===== config.mk =====
export PLATFORM = asap7
export DESIGN_NAME = hit_response_ctrl
export DESIGN_NICKNAME = d
export VERILOG_FILES = /design/src/rtl/hit_response_ctrl_pkg.sv /design/src/rtl/hit_response_ctrl_frame_counter.sv /design/src/rtl/hit_response_ctrl.sv
export SDC_FILE = /design/constraint.sdc
export NUM_CORES = 1
export LEC_CHECK = 0
export ABC_AREA = 1
export BUFFER_PORTS_ARGS = -buffer_cell BUFx2_ASAP7_75t_R
export CAP_MARGIN = 20
export CORE_AREA = 1 1 12.9 13.1
export CORNER = TC
export DETAILED_ROUTE_END_ITERATION = 10
export DIE_AREA = 0 0 13.9 14.1
export PLACE_DENSITY = 0.68
export SLEW_MARGIN = 30
export SYNTH_ARGS = -nofsm -noshare
export SYNTH_HDL_FRONTEND = slang
export SYNTH_HIERARCHICAL = 1
export SYNTH_MINIMUM_KEEP_SIZE = 0
export SYNTH_SLANG_ARGS = --single-unit

===== constraint.sdc =====
# times in ps, capacitances in fF
create_clock -name clk -period 349 [get_ports clk]
set_input_delay 69.8 -clock clk [delete_from_list [all_inputs] [get_ports clk]]
set_output_delay 69.8 -clock clk [all_outputs]
set_load 1 [all_outputs]

===== src/rtl/hit_response_ctrl_pkg.sv =====
// rtl/hit_response_ctrl_pkg.sv - shared game state encoding and sprite geometry
package hit_response_ctrl_pkg;

  typedef enum logic [2:0] {
    ST_IDLE    = 3'd0,
    ST_PLAY    = 3'd1,
    ST_EXPLODE = 3'd2,
    ST_INVULN  = 3'd3,
    ST_OVER    = 3'd4
  } game_state_e;

  localparam int SPRITE_SIZE = 50;

  // Counter width shared by every frame-paced timer in the game.
  localparam int FRAME_CNT_W = 8;

endpackage


===== src/rtl/hit_response_ctrl_frame_counter.sv =====
// rtl/hit_response_ctrl_frame_counter.sv - counts frame ticks up to a load value
// and pulses done on the tick that completes the count, then restarts from zero.
module hit_response_ctrl_frame_counter
  import hit_response_ctrl_pkg::*;
#(
  parameter int W = FRAME_CNT_W
) (
  input  logic         clk,
  input  logic         rst,
  input  logic         clr,
  input  logic         tick,
  input  logic [W-1:0] load,
  output logic         done
);

  logic [W-1:0] cnt_q;
  logic [W-1:0] cnt_d;

  always_comb begin
    cnt_d = cnt_q;
    done  = 1'b0;
    if (clr) begin
      cnt_d = '0;
    end else if (tick) begin
      if (cnt_q == load - W'(1)) begin
        cnt_d = '0;
        done  = 1'b1;
      end else begin
        cnt_d = cnt_q + W'(1);
      end
    end
  end

  always_ff @(posedge clk or negedge rst) begin
    if (!rst) begin
      cnt_q <= '0;
    end else begin
      cnt_q <= cnt_d;
    end
  end

endmodule


===== src/rtl/hit_response_ctrl.sv =====
// rtl/hit_response_ctrl.sv - turns collision edges into lives, enemy kill,
// explosion animation, invulnerability blink and game over.
module hit_response_ctrl
  import hit_response_ctrl_pkg::*;
#(
  parameter int LIVES         = 3,
  parameter int EXPLODE_STEPS = 8,
  parameter int STEP_FRAMES   = 4,
  parameter int INVULN_FRAMES = 60,
  parameter int BLINK_FRAMES  = 8
) (
  input  logic       clk,
  input  logic       rst,
  input  logic       frame_tick,
  input  logic       game_start,
  input  logic       collision,
  output logic [2:0] lives,
  output logic       mp_exist,
  output logic       mp_visible,
  output logic       ep_kill,
  output logic       exploding,
  output logic [2:0] explode_idx,
  output logic       game_over
);

  localparam int CW = FRAME_CNT_W;

  game_state_e state_q, state_d;
  logic [2:0]  lives_q, lives_d;
  logic        mp_exist_q, mp_exist_d;
  logic        mp_visible_q, mp_visible_d;
  logic        ep_kill_q, ep_kill_d;
  logic        exploding_q, exploding_d;
  logic [2:0]  explode_idx_q, explode_idx_d;
  logic        game_over_q, game_over_d;
  logic        coll_q;

  logic hit_evt;
  logic step_clr, step_done;
  logic inv_clr, inv_done;
  logic blink_done;

  assign hit_evt = collision & ~coll_q;

  // Timers only run in their own state; leaving the state or restarting clears them.
  assign step_clr = game_start | (state_q != ST_EXPLODE);
  assign inv_clr  = game_start | (state_q != ST_INVULN);

  hit_response_ctrl_frame_counter #(.W(CW)) u_step_cnt (
    .clk  (clk),
    .rst  (rst),
    .clr  (step_clr),
    .tick (frame_tick),
    .load (CW'(STEP_FRAMES)),
    .done (step_done)
  );

  hit_response_ctrl_frame_counter #(.W(CW)) u_inv_cnt (
    .clk  (clk),
    .rst  (rst),
    .clr  (inv_clr),
    .tick (frame_tick),
    .load (CW'(INVULN_FRAMES)),
    .done (inv_done)
  );

  hit_response_ctrl_frame_counter #(.W(CW)) u_blink_cnt (
    .clk  (clk),
    .rst  (rst),
    .clr  (inv_clr),
    .tick (frame_tick),
    .load (CW'(BLINK_FRAMES)),
    .done (blink_done)
  );

  always_comb begin
    state_d       = state_q;
    lives_d       = lives_q;
    mp_exist_d    = mp_exist_q;
    mp_visible_d  = mp_visible_q;
    ep_kill_d     = 1'b0;
    exploding_d   = exploding_q;
    explode_idx_d = explode_idx_q;
    game_over_d   = game_over_q;

    if (game_start) begin
      state_d       = ST_PLAY;
      lives_d       = 3'(LIVES);
      mp_exist_d    = 1'b1;
      mp_visible_d  = 1'b1;
      exploding_d   = 1'b0;
      explode_idx_d = 3'd0;
      game_over_d   = 1'b0;
    end else begin
      case (state_q)
        ST_PLAY: begin
          if (hit_evt) begin
            state_d       = ST_EXPLODE;
            lives_d       = (lives_q == 3'd0) ? 3'd0 : lives_q - 3'd1;
            ep_kill_d     = 1'b1;
            mp_exist_d    = 1'b0;
            mp_visible_d  = 1'b0;
            exploding_d   = 1'b1;
            explode_idx_d = 3'd0;
          end
        end
        ST_EXPLODE: begin
          if (step_done) begin
            if (explode_idx_q == 3'(EXPLODE_STEPS - 1)) begin
              exploding_d   = 1'b0;
              explode_idx_d = 3'd0;
              if (lives_q == 3'd0) begin
                state_d     = ST_OVER;
                game_over_d = 1'b1;
              end else begin
                state_d      = ST_INVULN;
                mp_exist_d   = 1'b1;
                mp_visible_d = 1'b1;
              end
            end else begin
              explode_idx_d = explode_idx_q + 3'd1;
            end
          end
        end
        ST_INVULN: begin
          mp_exist_d = 1'b1;
          if (inv_done) begin
            state_d      = ST_PLAY;
            mp_visible_d = 1'b1;
          end else if (blink_done) begin
            mp_visible_d = ~mp_visible_q;
          end
        end
        default: begin
        end
      endcase
    end
  end

  always_ff @(posedge clk or negedge rst) begin
    if (!rst) begin
      state_q       <= ST_IDLE;
      lives_q       <= 3'd0;
      mp_exist_q    <= 1'b0;
      mp_visible_q  <= 1'b0;
      ep_kill_q     <= 1'b0;
      exploding_q   <= 1'b0;
      explode_idx_q <= 3'd0;
      game_over_q   <= 1'b0;
      coll_q        <= 1'b0;
    end else begin
      state_q       <= state_d;
      lives_q       <= lives_d;
      mp_exist_q    <= mp_exist_d;
      mp_visible_q  <= mp_visible_d;
      ep_kill_q     <= ep_kill_d;
      exploding_q   <= exploding_d;
      explode_idx_q <= explode_idx_d;
      game_over_q   <= game_over_d;
      coll_q        <= collision;
    end
  end

  assign lives       = lives_q;
  assign mp_exist    = mp_exist_q;
  assign mp_visible  = mp_visible_q;
  assign ep_kill     = ep_kill_q;
  assign exploding   = exploding_q;
  assign explode_idx = explode_idx_q;
  assign game_over   = game_over_q;

endmodule


==> metrics.md, run 1 <==
| Metric | Value |
|---|---|
| Status | `completed` |
| WP data required | `388 ps` |
| Final Hold Fails | `0` |
| CP endpoint kind | `flip-flop` |
| M2 usage | `0.117` |
| Post-CTS sizing | `0` |
| I/O pin count | `16` |
| DRT M2 WL | `318 um` |
| Cts hold-fix bufs | `0` |
| Max Freq | `2.97 GHz` |
| Num CTS Buffers | `5` |
| Arr. time, crit path | `376 ps` |
| Grt peak-use layer | `M3` |
| Largest net degree at the start of global routing | `40` |
| Final net count | `544` |
| Hold crit path type | `input pin to flip-flop` |
| Fill cells | `747` |
| Full die area | `196 um^2` |
| Chip height | `14.1 um` |
| Leak | `48.2 nW` |
| CP Class | `flip-flop to flip-flop` |
| Gr ovfl total | `0` |
| Gate Count Post-Synth | `412` |
| Core Rows | `44` |
| Synth Register Bits | `39` |
| Initial Util | `0.392` |
| Core area | `140 um^2` |
| Starting DRT DRC Count | `56` |
| Synthesized area | `55.1 um^2` |
| ANT nets after route | `0` |
| GRT M4 Usage | `0.0103` |
| Clock Skew | `4.02 ps` |
| Finished Core Util | `0.455` |
| Synthesized area per cell | `0.134 um^2` |
| Power Total | `0.440 mW` |
| Htree depth | `2` |
| Post-Route WL | `819 um` |
| Clock slew at reported path FFs | `25 ps` |
| CTS tree | `done` |
| Area grow syn2layout | `16.0%` |
| Fin crit share | `0.966` |
| RSZ-0062 raised after global routing | `true` |
| Yosys cell types | `38` |
| HPWL after detailed placement | `679 um` |
| Pwr Density | `6880 nW/um^2` |
| Total GRT Usage | `0.0552` |
| Max cap viols | `0` |
| M3 Use GR | `0.124` |
| Clk buf depth | `2` |
| Number of antenna diodes | `0` |
| DR DRC count | `0` |
| Post-CTS setup buffer count | `0` |
| M4 Wirelength | `40 um` |
| Worst-path fanout max | `4` |
| First-pass GRT wire length | `1460 um` |
| # port buffers | `15` |
| Worst vdd ir | `3110 uV` |
| Max-slew headroom | `0.441` |
| Via count | `3491` |
| Routed wire per std cell | `1.30 um` |
| Seq/Total Area, Yosys | `0.268` |
| Vias per cell | `5.56` |
| Worst Tran Pin Value | `179 ps` |
| Worst setup SP type | `flip-flop` |
| 1st-pass router iterations | `2` |
| Routability Congestion | `0.550` |
| Root Driver | `BUFx4` |
| Die Width | `13.9 um` |
| Final Max Tran Viols | `0` |
| Period minus WS final | `337 ps` |
| Later-pin clock latency in the skew report | `57 ps` |
| Ratio of cells with drive above 1 in the final layout | `0.239` |
| M3 routed WL | `443 um` |
| CTS Sinks | `39` |
| Final setup fails | `0` |
| Yosys synthesis warning count | `35` |
| Number of global-route vias before repair | `3447` |
[path summary, 6_finish.rpt]
check	startpoint	to	slack, ps	cells past startpoint
min reg2reg	exploding	exploding	57	1
min in group asynchronous	rst	u_inv_cnt/cnt_q[5]	42	1
max reg2reg	u_step_cnt/cnt_q[1]	mp_visible	12	15
max	u_step_cnt/cnt_q[1]	mp_visible	12	15
min	collision	coll_q	17	1
max in group asynchronous	rst	game_over	269	1
[power by group]
group	total (mW)	internal, mW	switching [mW]	leakage (nW)
Combinational	0.230	0.0819	0.149	41.1
Clock	0.0936	0.0486	0.0450	1.22
Sequential	0.116	0.101	0.0148	5.83
[critical path: stages, from the launching register on]
cell         delay, ps
DFFASRHQNx1         66
XNOR2x2             34
NAND2x1              9
NAND2x1             15
OAI21x1             13
NOR2x1              16
NAND2x2             13
NOR3x2              13
AND2x4              21
INVx3                7
NAND2x1             11
OAI22x1             17
BUFx3               29
NOR2x2              21
NAND3x1             18
NAND2x2             13
[cell usage in the layout, fill, tap and decap left out, types with 16 or more instances in the layout]
cell         synthesis  routed
AND2x2              16      16
INVx1               49      48
NAND2x1             37      37
BUFx3                0      21
TIELOx1              1      42
NOR2x1              31      31
DFFASRHQNx1         39      39
OAI21x1             50      50
TIEHIx1              4      60
OR3x1               37      37
[synthesized netlist by cell type (all sizes together)]
master / instances / area (um^2)
NOR3: 13 / 2.61
OA211: 1 / 0.117
AND2: 20 / 1.98
AOI21: 13 / 1.52
BUF: 13 / 1.92
NAND3: 17 / 2.99
TIELO: 1 / 0.0437
XOR2: 24 / 4.07
OAI22: 1 / 0.146
OA21: 4 / 0.408
AND3: 2 / 0.175
OAI21: 50 / 5.83
TIEHI: 4 / 0.175
XNOR2: 2 / 0.335
AND4: 2 / 0.204
OA22: 2 / 0.292
AO32: 1 / 0.117
OR2: 2 / 0.175
AO21: 7 / 0.612
NAND2: 52 / 5.42
AOI211: 1 / 0.175
NOR2: 46 / 4.90
OR3: 37 / 3.24
DFFASRHQN: 39 / 14.8
INV: 58 / 2.83
[logic make-up after synthesis]
family	count (synthesis)	share of synthesized area
AO/OA/AOI/OAI	80	0.167
other	5	0.00397
flip-flops	39	0.268
buffers and inverters	71	0.0863
AND/OR/NAND/NOR	191	0.394
XOR/XNOR	26	0.0800
[through the flow]
step | std cells | setup slack (ps) | cell area, um^2 | setup TNS [ps] | hold WS (ps)
floorplan | 509 | -23.5 | 59.3 | -132 | 48.6
global placement | 620 | 15.9 | 62.9 | 0 | 58.1
detailed placement | 620 | 12.0 | 62.9 | 0 | 57.1
CTS | 628 | 10.5 | 63.9 | 0 | 15.7
global route | 628 | -0.975 | 63.9 | -0.975 | 14.3
finish | 628 | 11.8 | 63.9 | 0 | 17.0
[metal layers]
layer	vias up	share of wire
M1	1445	-
M3	95	0.54
M6	0	0
M2	1935	0.39
M5	0	0.021
M4	16	0.049
M7	-	0
[layout make-up]
class                           count  area (um^2)  share of cell area
Inverter                           58         2.86              0.0447
Tap cell                           88         2.57              0.0402
Tie cell                          102         4.46              0.0698
Clock buffer                        7        0.889              0.0139
Clock inverter                      1       0.0729             0.00114
Multi-Input combinational cell    297         35.3               0.553
Sequential cell                    39         14.8               0.231
Timing Repair Buffer               36         2.93              0.0459
[sequential cells by signal, summed over array words and instances (netlist names)]
signal	flops
coll_q	1
ep_kill	1
explode_idx	3
exploding	1
game_over	1
lives	3
mp_exist	1
mp_visible	1
state_q	3
u_blink_cnt/cnt_q	8
u_inv_cnt/cnt_q	8
u_step_cnt/cnt_q	8
Power figures use the tool's default switching activity.
==> run 2: changes to the inputs <==
--- a/config.mk
+++ b/config.mk
@@ -8,11 +8,14 @@
 export ABC_AREA = 1
 export BUFFER_PORTS_ARGS = -buffer_cell BUFx2_ASAP7_75t_R
 export CAP_MARGIN = 20
-export CORE_AREA = 1 1 12.9 13.1
+export CELL_PAD_IN_SITES_DETAIL_PLACEMENT = 1
+export CELL_PAD_IN_SITES_GLOBAL_PLACEMENT = 2
+export CORE_AREA = 1 1 13 13.2
 export CORNER = TC
+export CTS_BUF_LIST = BUFx4_ASAP7_75t_R
 export DETAILED_ROUTE_END_ITERATION = 10
-export DIE_AREA = 0 0 13.9 14.1
-export PLACE_DENSITY = 0.68
+export DIE_AREA = 0 0 14 14.2
+export PLACE_DENSITY_LB_ADDON = 0.08
 export SLEW_MARGIN = 30
 export SYNTH_ARGS = -nofsm -noshare
 export SYNTH_HDL_FRONTEND = slang
==> run 2 against run 1 <==
  * Worst hold slack worse by 1.5 ps
  * Non-clock buffer count shrank 3
  * Largest cell class unchanged
  * First-iteration DRC count rose by 20%
  * Register-to-register slack got worse by 4 ps
  * Global-route usage increased by 0.67 points
  * Clock power down 18%
  * Critical path depth stayed put
  * Sequential share of layout area grew 0.19 points
  * Count of clock-buffer cells in the layout fell by 2
==> metrics.md, run 2 (same netlist as run 1, synthesis figures left out) <==
| Metric | Value |
|---|---|
| Status | `completed` |
| CP most frequent cell | `NAND2x1` |
| Footprint of the multi-input gates | `35.3 um^2 (unchanged)` |
| Placed instance area | `62.7 um^2 (-0.42%)` |
| # port buffers | `15 (unchanged)` |
| Post-CTS setup buffer count | `0 (unchanged)` |
| CP peak stage delay | `65 ps (about the same)` |
| Leak | `47.3 nW (-1.8%)` |
| Clock Skew | `4.01 ps (-0.0111 ps)` |
| Gr ovfl total | `0 (unchanged)` |
| WP data required | `403 ps (+15 ps)` |
| Worst Tran Pin Value | `190 ps (+10.7 ps)` |
| Largest regs | `u_blink_cnt/cnt_q (8), u_inv_cnt/cnt_q (8), u_step_cnt/cnt_q (8)` |
| RSZ-0062 raised after global routing | `true` |
| Via count | `3454 (-1.1%)` |
| CP endpoint kind | `flip-flop` |
| Core area | `142 um^2 (+0.91%)` |
| I/O pin count | `16 (unchanged)` |
| Vias per cell | `5.53 (-0.58%)` |
| Starting DRT DRC Count | `67 (+20%)` |
| Ratio of cells with drive above 1 in the final layout | `0.235 (-0.00425)` |
| Area grow syn2layout | `15.0%` |
| Final setup fails | `0 (unchanged)` |
| Later-pin clock latency in the skew report | `58 ps (+2 ps)` |
| CTS tree | `done` |
| Commonest non-fill, non-tap cell in the layout | `TIEHIx1` |
| DR DRC count | `0 (unchanged)` |
| Number of global-route vias before repair | `3515 (+2.0%)` |
| Final net count | `541 (-0.55%)` |
| Number of antenna diodes | `0 (unchanged)` |
| CP Cell Sequence | `XNOR2x2 > NAND2x1 > NAND2x1 > OAI21x1 > NOR2x1 > NAND2x2 > NOR3x2 > AND2x4 > INVx3 > NAND2x1 > OAI22x1 > BUFx3 > NOR2x2 > NAND3x1 > NAND2x2` |
| Most frequent cells in the layout | `TIEHIx1 (60), OAI21x1 (50), INVx1 (48)` |
| Htree depth | `2 (unchanged)` |
| Final Hold Fails | `0 (unchanged)` |
| M3 routed WL | `488 um (+10%)` |
| Clk buf depth | `2 (unchanged)` |
| Chip height | `14.2 um (+0.71%)` |
| CTS Sinks | `39 (unchanged)` |
| Max-slew headroom | `0.408 (-0.0336)` |
| CP Class | `flip-flop to flip-flop` |
| First-pass GRT wire length | `1580 um (+8.2%)` |
| Register area | `14.8 um^2 (unchanged)` |
| Fin crit share | `0.978 (+0.0118)` |
| HPWL after detailed placement | `728 um (+7.1%)` |
| Hold crit path type | `input pin to flip-flop` |
| Setup tns final | `0 ps (unchanged)` |
| Final Max Tran Viols | `0 (unchanged)` |
| Design area | `63.4 um^2 (-0.82%)` |
| Post-Route WL | `913 um (+11%)` |
| Max Freq | `2.93 GHz (-1.2%)` |
| Core Rows | `44 (unchanged)` |
| Worst vdd ir | `2730 uV (-12%)` |
| Critical path's slowest cell | `DFFASRHQNx1` |
| Worst setup SP type | `flip-flop` |
| Max cap viols | `0 (unchanged)` |
| DRT M2 WL | `380 um (+19%)` |
| Root Driver | `BUFx4` |
| Initial Util | `0.388 (-0.00355)` |
| Critical path's top delay family | `simple AND/OR/NAND/NOR gates` |
| Post-CTS sizing | `0 (unchanged)` |
| Routed wire per std cell | `1.46 um (+12%)` |
| Total GRT Usage | `0.0619 (+0.00669)` |
| Pwr Density | `6660 nW/um^2 (-3.2%)` |
| Routability Congestion | `0.533 (-3.1%)` |
| Fill cells | `995 (+33%)` |
| Largest net degree at the start of global routing | `40 (unchanged)` |
| Clock slew at reported path FFs | `26 ps (about the same)` |
| Arr. time, crit path | `395 ps (+19 ps)` |
| ANT nets after route | `0 (unchanged)` |
| Num CTS Buffers | `5 (unchanged)` |
| Worst-path fanout max | `4 (unchanged)` |
| 1st-pass router iterations | `3 (+1)` |
| Full die area | `199 um^2 (+1.4%)` |
| Cts hold-fix bufs | `0 (unchanged)` |
| M4 Wirelength | `28 um (-30%)` |
| Buffers & Inverters on Critical Path | `2 (unchanged)` |
| Period minus WS final | `341 ps (+4.11 ps)` |
| Die Width | `14 um (+0.72%)` |
[run 2: cell types whose count changed in the layout (fill, tap and decap cells not counted)]
cell	change
BUFx3	-3
INVx2	+2
BUFx10	-1
BUFx8	-1
[run 2: report_power, final]
| part | internal, mW | switching, mW |
|---|---|---|
| logic | 0.0819 | 0.147 |
| registers | 0.101 | 0.0155 |
| clock network | 0.0287 | 0.0482 |
| total | 0.211 | 0.210 |
[run 2: metrics by stage]
step	power [mW]	hold WS [ps]	utilization	cells	setup WS, ps
6_report	0.422	15.4	0.447	625	7.70
5_1_grt	0.442	11.4	0.447	625	-6.29
4_1_cts	0.426	13.0	0.447	625	8.00
3_5_place_dp	0.349	57.7	0.442	617	11.2
3_3_place_gp	0.348	58.2	0.442	617	15.2
2_1_floorplan	0.332	48.6	-	509	-23.5
[run 2: final timing paths]
kind | from | to | slack [ps] | cells after the start
max reg2reg | u_step_cnt/cnt_q[1] | mp_visible | 8 | 15
max in group asynchronous | rst | game_over | 268 | 1
min | collision | coll_q | 15 | 1
min in group asynchronous | rst | u_inv_cnt/cnt_q[0] | 45 | 1
min reg2reg | exploding | exploding | 56 | 1
max | u_step_cnt/cnt_q[1] | mp_visible | 8 | 15
[run 2: layer usage]
layer,vias to the layer above,global-route usage,share of wire
M2,1960,0.132,0.42
M7,-,0,0
M1,1431,-,-
M4,16,0.0170,0.031
M5,0,0.0127,0.019
M6,0,0,0
M3,47,0.136,0.53
[run 2: worst register-to-register path, stage by stage (launching register included)]
cell	delay [ps]
DFFASRHQNx1	65
XNOR2x2	39
NAND2x1	12
NAND2x1	13
OAI21x1	10
NOR2x1	16
NAND2x2	19
NOR3x2	15
AND2x4	25
INVx3	8
NAND2x1	9
OAI22x1	18
BUFx3	29
NOR2x2	21
NAND3x1	28
NAND2x2	11
[run 2: final cells by class]
type	instances	share of cell area
Clock buffer	5	0.00806
Clock inverter	3	0.00299
Inverter	58	0.0451
Multi-Input combinational cell	297	0.557
Sequential cell	39	0.233
Tap cell	88	0.0405
Tie cell	102	0.0704
Timing Repair Buffer	33	0.0421
